===== src/rtl/mbus_tx_queue.sv =====
// Host-to-MBus TX queue: stores words and replays each message over the wrapper's REQ/ACK and response handshakes.
// TX_REQ rises one edge after a stored message (or a full FIFO) is seen in IDLE; IN_READY is low only when full with no pop.
module mbus_tx_queue #(
  parameter int DEPTH      = 8,
  parameter int CNT_WIDTH  = 8,
  parameter int ADDR_WIDTH = 32,
  parameter int DATA_WIDTH = 32
) (
  input  logic                  CLK_EXT,
  input  logic                  RESETn,
  input  logic                  IN_VALID,
  output logic                  IN_READY,
  input  logic [ADDR_WIDTH-1:0] IN_ADDR,
  input  logic [DATA_WIDTH-1:0] IN_DATA,
  input  logic                  IN_LAST,
  input  logic                  IN_PRIORITY,
  output logic [ADDR_WIDTH-1:0] TX_ADDR,
  output logic [DATA_WIDTH-1:0] TX_DATA,
  output logic                  TX_PEND,
  output logic                  TX_REQ,
  output logic                  PRIORITY,
  input  logic                  TX_ACK,
  input  logic                  TX_SUCC,
  input  logic                  TX_FAIL,
  output logic                  TX_RESP_ACK,
  output logic                  BUSY,
  output logic                  MSG_DONE,
  output logic                  MSG_FAIL,
  output logic [CNT_WIDTH-1:0]  SUCC_CNT,
  output logic [CNT_WIDTH-1:0]  FAIL_CNT
);
  localparam int AW = $clog2(DEPTH);
  localparam int PW = AW + 1;
  localparam logic [PW-1:0]        PONE = PW'(1);
  localparam logic [PW-1:0]        PFULL = PW'(DEPTH);
  localparam logic [CNT_WIDTH-1:0] CONE = CNT_WIDTH'(1);
  localparam logic [CNT_WIDTH-1:0] CMAX = '1;

  typedef enum logic [2:0] {S_IDLE, S_REQ, S_ACKLOW, S_RESP, S_RACK, S_FLUSH} state_t;

  typedef struct packed {
    logic [ADDR_WIDTH-1:0] addr;
    logic [DATA_WIDTH-1:0] data;
    logic                  last;
    logic                  prio;
  } entry_t;

  entry_t        mem_q [DEPTH];
  logic [PW-1:0] wr_ptr_q, rd_ptr_q, count_q, msg_cnt_q;
  logic [PW-1:0] count_d, msg_cnt_d;
  entry_t        head;
  logic          full, empty, push, pop;

  state_t                state_q, state_d;
  logic [ADDR_WIDTH-1:0] tx_addr_q, tx_addr_d;
  logic [DATA_WIDTH-1:0] tx_data_q, tx_data_d;
  logic                  tx_pend_q, tx_pend_d;
  logic                  tx_req_q, tx_req_d;
  logic                  prio_q, prio_d;
  logic                  resp_ack_q, resp_ack_d;
  logic                  fail_q, fail_d;
  logic                  last_pop_q, last_pop_d;
  logic                  done_q, done_d;
  logic                  msg_fail_q, msg_fail_d;
  logic [CNT_WIDTH-1:0]  succ_cnt_q, succ_cnt_d;
  logic [CNT_WIDTH-1:0]  fail_cnt_q, fail_cnt_d;

  assign full     = (count_q == PFULL);
  assign empty    = (count_q == '0);
  assign head     = mem_q[rd_ptr_q[AW-1:0]];
  assign IN_READY = ~full | pop;
  assign push     = IN_VALID & IN_READY;

  always_ff @(posedge CLK_EXT) begin
    if (push) mem_q[wr_ptr_q[AW-1:0]] <= '{addr: IN_ADDR, data: IN_DATA, last: IN_LAST, prio: IN_PRIORITY};
  end

  always_comb begin
    count_d   = count_q;
    msg_cnt_d = msg_cnt_q;
    if (push) count_d = count_d + PONE;
    if (pop)  count_d = count_d - PONE;
    if (push && IN_LAST)   msg_cnt_d = msg_cnt_d + PONE;
    if (pop && head.last)  msg_cnt_d = msg_cnt_d - PONE;
  end

  always_comb begin
    state_d    = state_q;
    tx_addr_d  = tx_addr_q;
    tx_data_d  = tx_data_q;
    tx_pend_d  = tx_pend_q;
    tx_req_d   = tx_req_q;
    prio_d     = prio_q;
    resp_ack_d = resp_ack_q;
    fail_d     = fail_q;
    last_pop_d = last_pop_q;
    done_d     = 1'b0;
    msg_fail_d = 1'b0;
    succ_cnt_d = succ_cnt_q;
    fail_cnt_d = fail_cnt_q;
    pop        = 1'b0;
    case (state_q)
      S_IDLE: begin
        // A full FIFO starts transmission so messages longer than DEPTH can drain.
        if (msg_cnt_q != '0 || full) begin
          tx_addr_d  = head.addr;
          prio_d     = head.prio;
          tx_data_d  = head.data;
          tx_pend_d  = ~head.last;
          tx_req_d   = 1'b1;
          fail_d     = 1'b0;
          last_pop_d = 1'b0;
          state_d    = S_REQ;
        end
      end
      S_REQ, S_ACKLOW: begin
        if (TX_FAIL) begin
          tx_req_d   = 1'b0;
          fail_d     = 1'b1;
          resp_ack_d = 1'b1;
          state_d    = S_RACK;
        end else if (state_q == S_REQ) begin
          if (TX_ACK) begin
            pop        = 1'b1;
            tx_req_d   = 1'b0;
            last_pop_d = head.last;
            state_d    = S_ACKLOW;
          end
        end else if (!TX_ACK) begin
          if (last_pop_q) begin
            state_d = S_RESP;
          end else if (!empty) begin
            tx_data_d = head.data;
            tx_pend_d = ~head.last;
            tx_req_d  = 1'b1;
            state_d   = S_REQ;
          end
        end
      end
      S_RESP: begin
        if (TX_SUCC || TX_FAIL) begin
          fail_d     = TX_FAIL;
          resp_ack_d = 1'b1;
          state_d    = S_RACK;
        end
      end
      S_RACK: begin
        if (!TX_SUCC && !TX_FAIL) begin
          resp_ack_d = 1'b0;
          if (fail_q && !last_pop_q) begin
            state_d = S_FLUSH;
          end else begin
            done_d     = 1'b1;
            msg_fail_d = fail_q;
            state_d    = S_IDLE;
          end
        end
      end
      S_FLUSH: begin
        if (!empty) begin
          pop = 1'b1;
          if (head.last) begin
            done_d     = 1'b1;
            msg_fail_d = 1'b1;
            state_d    = S_IDLE;
          end
        end
      end
      default: state_d = S_IDLE;
    endcase
    if (done_d && msg_fail_d && fail_cnt_q != CMAX)  fail_cnt_d = fail_cnt_q + CONE;
    if (done_d && !msg_fail_d && succ_cnt_q != CMAX) succ_cnt_d = succ_cnt_q + CONE;
  end

  always_ff @(posedge CLK_EXT or negedge RESETn) begin
    if (!RESETn) begin
      wr_ptr_q   <= '0;
      rd_ptr_q   <= '0;
      count_q    <= '0;
      msg_cnt_q  <= '0;
      state_q    <= S_IDLE;
      tx_addr_q  <= '0;
      tx_data_q  <= '0;
      tx_pend_q  <= 1'b0;
      tx_req_q   <= 1'b0;
      prio_q     <= 1'b0;
      resp_ack_q <= 1'b0;
      fail_q     <= 1'b0;
      last_pop_q <= 1'b0;
      done_q     <= 1'b0;
      msg_fail_q <= 1'b0;
      succ_cnt_q <= '0;
      fail_cnt_q <= '0;
    end else begin
      if (push) wr_ptr_q <= wr_ptr_q + PONE;
      if (pop)  rd_ptr_q <= rd_ptr_q + PONE;
      count_q    <= count_d;
      msg_cnt_q  <= msg_cnt_d;
      state_q    <= state_d;
      tx_addr_q  <= tx_addr_d;
      tx_data_q  <= tx_data_d;
      tx_pend_q  <= tx_pend_d;
      tx_req_q   <= tx_req_d;
      prio_q     <= prio_d;
      resp_ack_q <= resp_ack_d;
      fail_q     <= fail_d;
      last_pop_q <= last_pop_d;
      done_q     <= done_d;
      msg_fail_q <= msg_fail_d;
      succ_cnt_q <= succ_cnt_d;
      fail_cnt_q <= fail_cnt_d;
    end
  end

  assign TX_ADDR     = tx_addr_q;
  assign TX_DATA     = tx_data_q;
  assign TX_PEND     = tx_pend_q;
  assign TX_REQ      = tx_req_q;
  assign PRIORITY    = prio_q;
  assign TX_RESP_ACK = resp_ack_q;
  assign BUSY        = (state_q != S_IDLE);
  assign MSG_DONE    = done_q;
  assign MSG_FAIL    = msg_fail_q;
  assign SUCC_CNT    = succ_cnt_q;
  assign FAIL_CNT    = fail_cnt_q;
endmodule


===== config.mk =====
export PLATFORM = ihp-sg13g2
export DESIGN_NAME = mbus_tx_queue
export DESIGN_NICKNAME = d
export VERILOG_FILES = /design/src/rtl/mbus_tx_queue.sv
export SDC_FILE = /design/constraint.sdc
export NUM_CORES = 1
export LEC_CHECK = 0
export ABC_AREA = 1
export BUFFER_PORTS_ARGS = -buffer_cell sg13g2_buf_1
export CORE_MARGIN = 22
export CORE_UTILIZATION = 54
export DETAILED_ROUTE_END_ITERATION = 16
export PLACE_DENSITY = 0.76
export SLEW_MARGIN = 20
export SYNTH_ARGS = -nofsm -noshare
export SYNTH_HDL_FRONTEND = slang
export SYNTH_SLANG_ARGS = --single-unit

===== constraint.sdc =====
create_clock -name CLK_EXT -period 1.45 [get_ports CLK_EXT]
set_input_delay 0.0725 -clock CLK_EXT [delete_from_list [all_inputs] [get_ports CLK_EXT]]
set_output_delay 0.0725 -clock CLK_EXT [all_outputs]
set_load 0.005 [all_outputs]

==> results_dict.tcl, run 1 <==
set metrics [dict create \
    dr_wl_metal3_um 48700 \
    slew_viol_final 0 \
    synth_top_area_cell "dfrbpq_1" \
    synthMuxAreaShare_pct 15.1 \
    synth_comb_area_leader "multiplexers" \
    cp.arrival_ps 1980 \
    grt_max_degree 17 \
    vias_per_cell 6.15 \
    p_leak_nw 2430 \
    grt_pass1_vias 22536 \
    drv_fanout 1 \
    maxSlewHeadroom_pct 84.4 \
    path_buf_inv 6 \
    endpoint "mem_q[5][45]$_DFFE_PP_" \
    drv_cap 0 \
    clkPwrFrac_pct 19.2 \
    via_count 22483 \
    gr-usage-all-layers_pct 10.9 \
    routabilityCongestion 0.509 \
    ys_warn_count 1 \
    wl_metal2_um 61700 \
    avgSynthCellArea_um2 20.6 \
    core_mm2 0.0973 \
    dp_hpwl_um 78200 \
    dieArea_mm2 0.128 \
    p_per_area_mw_per_mm2 1110 \
    critPathMaxStageDelay_ps 220 \
    tns_ps -140320 \
    worst-setup-path-type "flop to flop" \
    setup_violations 582 \
    cts_htree_levels 4 \
    min_path_type "input pin to flop" \
    finalHoldViolCount 0 \
    synth_cell_types 33 \
    drt_pass1_iterations 5 \
    synthSimpleGateAreaFrac_pct 6.59 \
    p_int_mw 58.1 \
    die-height_um 358 \
    crit_path_max_fanout 8 \
    fmax_mhz 559 \
    min_period_ps 1790 \
    gr-total-overflow 0 \
    finClkSkew_ps 6.78 \
    synth_top_area_share_pct 58.2 \
    die_w_um 358 \
    wirelength_um 116000 \
    cp.depth 14 \
    total_power_mw 78.1 \
    grt_first_pass_wirelength_um 165000 \
    synthTopCellsByArea "dfrbpq_1 58%, mux2_1 15%, o21ai_1 5.5%, nand2_1 3.3%, buf_8 2.7%" \
    num_rows 82 \
    switchingPower_mw 20.0 \
    worstSetupEndpointType "flop" \
    cts_buffer_depth 3 \
    cp_top_family "simple AND/OR/NAND/NOR gates" \
    ios 160 \
    synth-seq-cells 633 \
    synth-xor-area-share_pct 0.708 \
    post-route-period-util_pct 123 \
    worstSetupStartpointType "flop" \
    antenna_found_initial 0 \
    outcome "finished, violations left" \
    io_buffer_count 159 \
    yosysSeqAreaShare_pct 58.2 \
    syn_area_mm2 0.0533 \
    cts-root-buf "buf_16" \
    sequentialPowerShare_pct 49.6 \
    nWellTaps 0 \
    r2r-end "mem_q[5][45]$_DFFE_PP_" \
    fillCellCount 3681 \
    rsz0062_at_grt "yes" \
    crit_chain "inv_4, nor3_2, nand2_2, nand3_1, nand2_2, nor2_2, inv_4, buf_1, nor3_2, buf_8, buf_16, buf_1, nand2_1, o21ai_1" \
    synthFlopType "dfrbpq_1" \
    synth_cells 2593 \
    fin_ws_ps -338 \
    crit_start "state_q[0]$_DFFE_PN0P_" \
    cts_buffers 97 \
    drc_errors 0 \
    reg2reg_from "state_q[0]$_DFFE_PN0P_" \
    swShare_pct 25.6 \
    cts_sinks 633 \
    whs_ps 50.2 \
    clk_latency_ps 340 \
    antenna_left 0 \
    synth.most_common_cell "dfrbpq_1" \
    rrSetupSlack_ps -340 \
    cts_tree "done" \
    wl_per_cell_um 31.8 \
    slowest_stage "dfrbpq_2" \
    diodes 0 \
    cp.required_ps 1650 \
    drtIter0Drc 1301 \
    worstMarginPinSlew_ps 392 \
    wl_metal4_um 5800 \
    p_comb_share_pct 31.3 \
    violations "fanout limit, setup timing" \
    ys_top_cells_by_count "633 x dfrbpq_1, 443 x mux2_1, 321 x o21ai_1" \
    area_growth_pct 31.7 \
    path_clk_slew_ps 30 \
    initial_core_util_pct 54.8 \
    synth-compound-area-share_pct 11.2 \
    ir_drop_uv 24200 \
    ff2ff_path_depth 14 \
    drive_above_1_share_pct 15.7 \
    nNetsFinal 3728 \
]
==> area by class of cell <==
class / count / area, µm² / area share (%)
Inverter: 201 / 1160 / 1.65
Tie cell: 528 / 3830 / 5.46
Multi-Input combinational cell: 1508 / 18500 / 26.4
Timing Repair Buffer: 687 / 11200 / 16.0
Clock buffer: 98 / 4450 / 6.33
Clock inverter: 1 / 5.44 / 0.00775
Sequential cell: 633 / 31000 / 44.2
==> worst min-delay path: cells and delay by family <==
kind / cells / cell delay [ps]
buffers and inverters: 1 / 170
AND/OR/NAND/NOR: 1 / 70
AO/OA/AOI/OAI: 1 / 40
==> worst min-delay path by stage <==
stage | from | endpoint | cells after the start
5_1_grt | IN_ADDR[28] | mem_q[6][62]$_DFFE_PP_ | 2
6_report | IN_DATA[12] | mem_q[5][14]$_DFFE_PP_ | 3
3_5_place_dp | TX_DATA[0]$_DFFE_PN0P_ | TX_DATA[0]$_DFFE_PN0P_ | 2
2_1_floorplan | RESETn | FAIL_CNT[0]$_DFFE_PN0P_ | 0
4_1_cts | IN_ADDR[5] | mem_q[3][39]$_DFFE_PP_ | 2
3_3_place_gp | FAIL_CNT[2]$_DFFE_PN0P_ | FAIL_CNT[2]$_DFFE_PN0P_ | 1
==> per-stage QoR <==
| stage | util [%] | cell area, µm² | worst slack [ps] | cells |
|---|---|---|---|---|
| floorplan | - | 57200 | -16.0 | 3120 |
| global placement | 61.3 | 59700 | -227 | 3403 |
| detailed placement | 61.3 | 59700 | -311 | 3403 |
| CTS | 69.7 | 67800 | -73.6 | 3613 |
| global route | 72.2 | 70200 | -408 | 3656 |
| finish | 72.2 | 70200 | -338 | 3656 |
==> sequential cells by signal, summed over array words and instances, names as in the netlist, 3 cells and up <==
signal     count
mem_q        528
rd_ptr_q       3
FAIL_CNT       8
wr_ptr_q       3
TX_ADDR       32
state_q        3
SUCC_CNT       8
msg_cnt_q      4
count_q        4
TX_DATA       32
==> metal layers <==
layer   part of all wire [%]  GRT usage [%]
Metal2                    53           27.5
Metal3                    42           17.0
Metal4                   5.0          0.218
Metal5                 0.039              0
==> cells by family (layout without fill, tap and decap cells) <==
family | after synthesis | after routing
flops | 633 | 633
compound gates | 602 | 602
buf+inv | 451 | 987
mux | 443 | 443
simple gates | 437 | 437
xor+xnor | 26 | 26
other cells | 1 | 528
==> what timing repair did <==
item,CTS,global route
setup buffers,63,54
hold endpoints to repair,113,0
setup endpoints to repair,590,619
pin swaps,22,34
gates resized for setup,228,263
hold buffers,51,0
==> layout by cell type, fill, tap and decap left out, types with 21 or more instances in the layout <==
cell / instances
dfrbpq_1: 624
tiehi: 528
mux2_1: 443
buf_1: 361
o21ai_1: 321
buf_16: 217
inv_1: 188
a21oi_1: 152
nand2_2: 136
nand2_1: 110
nand3_1: 91
buf_2: 80
a221oi_1: 65
buf_8: 62
dlygate4sd3_1: 51
a22oi_1: 40
nor2_1: 39
xnor2_1: 21
a21o_1: 21
==> power groups by stage <==
stage | Sequential [mW] | Combinational [mW] | Clock (mW)
CTS | 38.5 | 22.1 | 15.0
floorplan | 37.5 | 13.9 | 0
global route | 39.2 | 26.3 | 15.6
global placement | 38.3 | 19.4 | 0
finish | 38.7 | 24.4 | 15.0
detailed placement | 38.6 | 20.1 | 0
Power figures use the tool's default switching activity.
==> inputs of run 2 (changes only) <==
==> constraint.sdc (replaced) <==
create_clock -name CLK_EXT -period 1.45 [get_ports CLK_EXT]
set_input_delay 0.29 -clock CLK_EXT [delete_from_list [all_inputs] [get_ports CLK_EXT]]
set_output_delay 0.29 -clock CLK_EXT [all_outputs]
set_load 0.005 [all_outputs]
==> results_dict.tcl, run 2 (synthesis gave the netlist of run 1 again) <==
set metrics [dict create \
    cts-root-buf "buf_16" \
    cp.arrival_ps 1840 \
    drv_cap 0 \
    hold_start "IN_DATA[28]" \
    crit_path_max_fanout 8 \
    postCtsHoldBufs 0 \
    r2r-end "mem_q[7][64]$_DFFE_PP_" \
    dp_hpwl_um 78000 \
    crit_start "state_q[1]$_DFFE_PN0P_" \
    setup_violations 509 \
    core_mm2 0.0973 \
    grt_pass1_vias 22515 \
    cts_sinks 633 \
    drc_errors 0 \
    worst-setup-path-type "flop to flop" \
    initial_core_util_pct 54.8 \
    worstMarginPinSlew_ps 287 \
    cts_buffer_depth 3 \
    violations "fanout limit, setup timing" \
    final_common_cell "dfrbpq_1" \
    dr_wl_metal3_um 47700 \
    via_count 21951 \
    wl_metal2_um 60400 \
    wl_per_cell_um 31.6 \
    holdPathEnd "mem_q[6][30]$_DFFE_PP_" \
    maxSlewHeadroom_pct 88.5 \
    outcome "finished, violations left" \
    worstSetupEndpointType "flop" \
    die_w_um 358 \
    ir_drop_uv 21900 \
    routabilityCongestion 0.510 \
    area_growth_pct 30.3 \
    slew_viol_final 0 \
    io_buffer_count 159 \
    fin_ws_ps -181 \
    gr-total-overflow 0 \
    p_per_area_mw_per_mm2 1120 \
    die-height_um 358 \
    fmax_mhz 613 \
    cts_tree "done" \
    rsz0062_at_grt "yes" \
    reg2reg_from "state_q[1]$_DFFE_PN0P_" \
    min_path_cells 3 \
    clk_latency_ps 340 \
    worstSetupStartpointType "flop" \
    drtIter0Drc 1319 \
    gr-usage-all-layers_pct 10.9 \
    ff2ff_path_depth 14 \
    largest_register_ffs 528 \
    whs_ps 227 \
    ios 160 \
    nNetsFinal 3675 \
    drive_above_1_share_pct 15.7 \
    fin_area_mm2 0.0695 \
    p_leak_nw 2430 \
    cts_htree_levels 4 \
    cts_buffers 97 \
    min_path_type "input pin to flop" \
    antenna_found_initial 0 \
    wl_metal4_um 5430 \
    grt_max_degree 17 \
    vias_per_cell 6.09 \
    cp.required_ps 1660 \
    finClkSkew_ps 7.68 \
    post-route-period-util_pct 113 \
    wirelength_um 114000 \
    antenna_left 0 \
    drt_pass1_iterations 7 \
    place_area_mm2 0.0600 \
    nWellTaps 0 \
    drv_fanout 1 \
    rrSetupSlack_ps -180 \
    finalHoldViolCount 0 \
    grt_first_pass_wirelength_um 165000 \
    path_clk_slew_ps 20 \
    min_period_ps 1630 \
    dieArea_mm2 0.128 \
    diodes 0 \
    num_rows 82 \
    layout_common_cells "627 x dfrbpq_1, 528 x tiehi, 443 x mux2_1" \
]
[run 2: cell types whose count changed in the layout (fill, tap and decap cells not counted), sizes merged]
cell	delta
buf	-2
dlygate4sd3	-51
[run 2: worst max-delay path by stage]
stage                                         to  slack, ps  cells past startpoint
after CTS                 mem_q[6][10]$_DFFE_PP_       -110                     11
after detailed placement  mem_q[3][32]$_DFFE_PP_       -480                     13
after global routing      mem_q[7][64]$_DFFE_PP_       -250                     14
after floorplan           mem_q[1][26]$_DFFE_PP_       -0.1                     13
final                     mem_q[7][64]$_DFFE_PP_       -180                     14
after global placement    mem_q[2][22]$_DFFE_PP_       -260                     12
[run 2: through the flow]
step                setup slack [ps]  util (%)  setup TNS, ps  total power, mW  std cells
CTS                             -111      69.0         -15820             75.4       3549
detailed placement              -476      61.7         -91910             59.0       3399
global placement                -256      61.7         -81430             57.9       3398
global route                    -245      71.4         -86740             80.7       3603
finish                          -181      71.4         -41450             77.6       3603
floorplan                    -0.0993         -          -1.98             51.4       3120
[run 2: final cells by class]
| class | instances | area [µm²] |
|---|---|---|
| timing repair buffer | 634 | 10600 |
| clock buffer | 98 | 4450 |
| clock inverter | 1 | 5.44 |
| fill | 3825 | 27800 |
| sequential | 633 | 31000 |
| multi-input combinational | 1508 | 18400 |
| tie | 528 | 3830 |
| inverter | 201 | 1140 |
[run 2: report_power, final]
group	internal, mW	switching [mW]
logic	12.4	11.7
registers	35.6	2.95
clock network	9.82	5.13
[run 2: routing by layer]
layer   vias to the layer above  GRT usage, %  part of all wire, %
Metal1                    10898             -                    -
Metal2                    10255          27.1                   53
Metal3                      787          16.9                   42
Metal4                       11         0.495                  4.8
Metal5                        -        0.0452                 0.19
[run 2: repair_timing]
| item | in CTS | in global routing |
|---|---|---|
| gates resized for setup | 237 | 238 |
| setup buffers | 51 | 61 |
| endpoints found under the setup margin | 573 | 621 |
| pin swaps | 8 | 10 |
| hold endpoints to repair | 0 | 0 |
[run 2: critical path, stage by stage (launching register included)]
cell and delay (ps):
dfrbpq_2 200, inv_4 30, nand2_2 60, nor2_2 90, nand2_2 70, nand3_1 120
nand2_2 80, nor2_2 90, inv_4 60, buf_4 80, nor3_2 120, buf_2 140
buf_16 100, buf_16 80, mux2_1 170
==> inputs of run 3 (changes only) <==
- ABC_AREA: 1 -> unset
==> results_dict.tcl, run 3 <==
set metrics [dict create \
    area_growth_pct 20.2 \
    ios 160 \
    die-height_um 360 \
    regArea_mm2 0.0310 \
    drv_fanout 1 \
    cts_buffer_depth 3 \
    drive_above_1_share_pct 11.3 \
    crit_start "state_q[1]$_DFFE_PN0P_" \
    antenna_left 0 \
    dpl_worst_slack_ps -328 \
    place_area_mm2 0.0591 \
    path_clk_slew_ps 20 \
    worst-setup-path-type "flop to flop" \
    ys_warn_count 1 \
    synth_top_area_share_pct 57.7 \
    finalHoldViolCount 0 \
    ir_drop_uv 34200 \
    cts_sinks 633 \
    setup_violations 12 \
    gr-usage-all-layers_pct 9.07 \
    cts_tree "done" \
    hold_start "IN_DATA[14]" \
    synthTopCellsByArea "dfrbpq_1 58%, mux2_1 20%, mux4_1 9.4%, buf_16 2.5%, buf_8 1.7%" \
    outcome "finished, violations left" \
    dieArea_mm2 0.129 \
    cts_buffers 97 \
    multi_input_area_mm2 0.0191 \
    grt_pass1_vias 18381 \
    largest_register_ffs 528 \
    wirelength_um 90900 \
    cp.arrival_ps 1690 \
    diodes 0 \
    yosysSeqAreaShare_pct 57.7 \
    grt_max_degree 17 \
    final_common_cell "dfrbpq_1" \
    drt_pass1_iterations 4 \
    via_count 16835 \
    p_leak_nw 2730 \
    num_rows 83 \
    fin_area_mm2 0.0646 \
    min_period_ps 1470 \
    grt_first_pass_wirelength_um 137000 \
    wl_per_cell_um 32.6 \
    finClkSkew_ps 12.3 \
    cts-root-buf "buf_16" \
    routabilityCongestion 0.496 \
    synthFlopType "dfrbpq_1" \
    drc_errors 0 \
    core_mm2 0.0989 \
    post-route-period-util_pct 102 \
    reg2reg_from "state_q[1]$_DFFE_PN0P_" \
    nNetsFinal 2862 \
    nWellTaps 0 \
    worstMarginPinSlew_ps 310 \
    avgSynthCellArea_um2 28.0 \
    synth.most_common_cell "dfrbpq_1" \
    die_w_um 360 \
    fin_ws_ps -23.7 \
    ys_top_cells_by_count "633 x dfrbpq_1, 606 x mux2_1, 132 x mux4_1" \
    drtIter0Drc 683 \
    min_path_type "input pin to flop" \
    gr-total-overflow 0 \
    crit_path_max_fanout 8 \
    cp.required_ps 1660 \
    drv_cap 0 \
    vias_per_cell 6.03 \
    antenna_found_initial 0 \
    fmax_mhz 679 \
    violations "fanout limit, setup timing" \
    synth_top_area_cell "dfrbpq_1" \
    fillCellCount 4179 \
    synth_cells 1920 \
    maxSlewHeadroom_pct 87.6 \
    synth-seq-cells 633 \
    synth_cell_types 38 \
    worstSetupStartpointType "flop" \
    layout_common_cells "630 x dfrbpq_1, 606 x mux2_1, 528 x tiehi" \
    slew_viol_final 0 \
    cts_htree_levels 4 \
    io_buffer_count 159 \
    utilization_pct 65.3 \
    initial_core_util_pct 54.3 \
    syn_area_mm2 0.0538 \
    clk_latency_ps 340 \
    rsz0062_at_grt "yes" \
    p_per_area_mw_per_mm2 1160 \
    worstSetupEndpointType "flop" \
    dp_hpwl_um 67600 \
]
## run 3: cell type report
class / instances / area share [%]
inverter: 16 / 0.143
sequential: 633 / 48.0
timing repair buffer: 471 / 9.56
multi-input combinational: 1043 / 29.5
tie: 528 / 5.93
clock inverter: 1 / 0.00842
clock buffer: 98 / 6.88
## run 3: kinds of logic after synthesis
family / count (synthesis) / synth area share [%]
multiplexers: 738 / 29.8
other: 1 / 0.0135
AO/OA/AOI/OAI: 109 / 1.94
XOR/XNOR: 20 / 0.540
buffers and inverters: 243 / 6.98
AND/OR/NAND/NOR: 176 / 3.05
flip-flops: 633 / 57.7
## run 3: metal layers
metal   track usage, %  routed length [µm]  vias to the layer above
Metal1               -                   -                     8793
Metal4          0.0855                1120                        2
Metal3            15.0               41200                      194
Metal2            21.8               48600                     7846
Metal5               0                   6                        -
## run 3: path summary, 6_finish.rpt
path                                      endpoint  slack [ps]  cells past startpoint
hold / removal              mem_q[3][16]$_DFFE_PP_         250                      2
max in group asynchronous  TX_ADDR[29]$_DFFE_PN0P_         720                      3
setup / recovery            mem_q[7][23]$_DFFE_PP_         -20                     10
hold reg to reg            TX_ADDR[27]$_DFFE_PN0P_         280                      2
min in group asynchronous   TX_DATA[5]$_DFFE_PN0P_         400                      2
setup reg to reg            mem_q[7][23]$_DFFE_PP_         -20                     10
## run 3: timing repair
| action | 4_1_cts | 5_1_grt |
|---|---|---|
| hold buffers | 0 | 0 |
| setup buffers | 5 | 37 |
| gates resized for setup | 11 | 72 |
| pin swaps | 2 | 8 |
| setup endpoints to repair | 216 | 426 |
## run 3: per-stage QoR
stage / total power [mW] / hold WS, ps / std cells / setup TNS, ps
6_report: 75.3 / 247 / 2790 / -82.7
2_1_floorplan: 54.4 / 270 / 2447 / 0
3_5_place_dp: 60.0 / 275 / 2649 / -96040
5_1_grt: 78.3 / 192 / 2790 / -13570
4_1_cts: 75.1 / 188 / 2753 / 0
3_3_place_gp: 59.1 / 272 / 2649 / -86510
## run 3: worst max-delay path: stages (launching register included)
cell	delay, ps
dfrbpq_1	170
nand2b_2	120
a21oi_2	110
buf_2	110
o21ai_1	100
buf_1	110
nor3_2	140
buf_2	140
buf_8	100
buf_2	80
mux2_1	160
## run 3: report_power, final
part	switching [mW]	internal [mW]
Clock	5.01	9.81
Sequential	3.13	35.6
Combinational	7.93	13.8
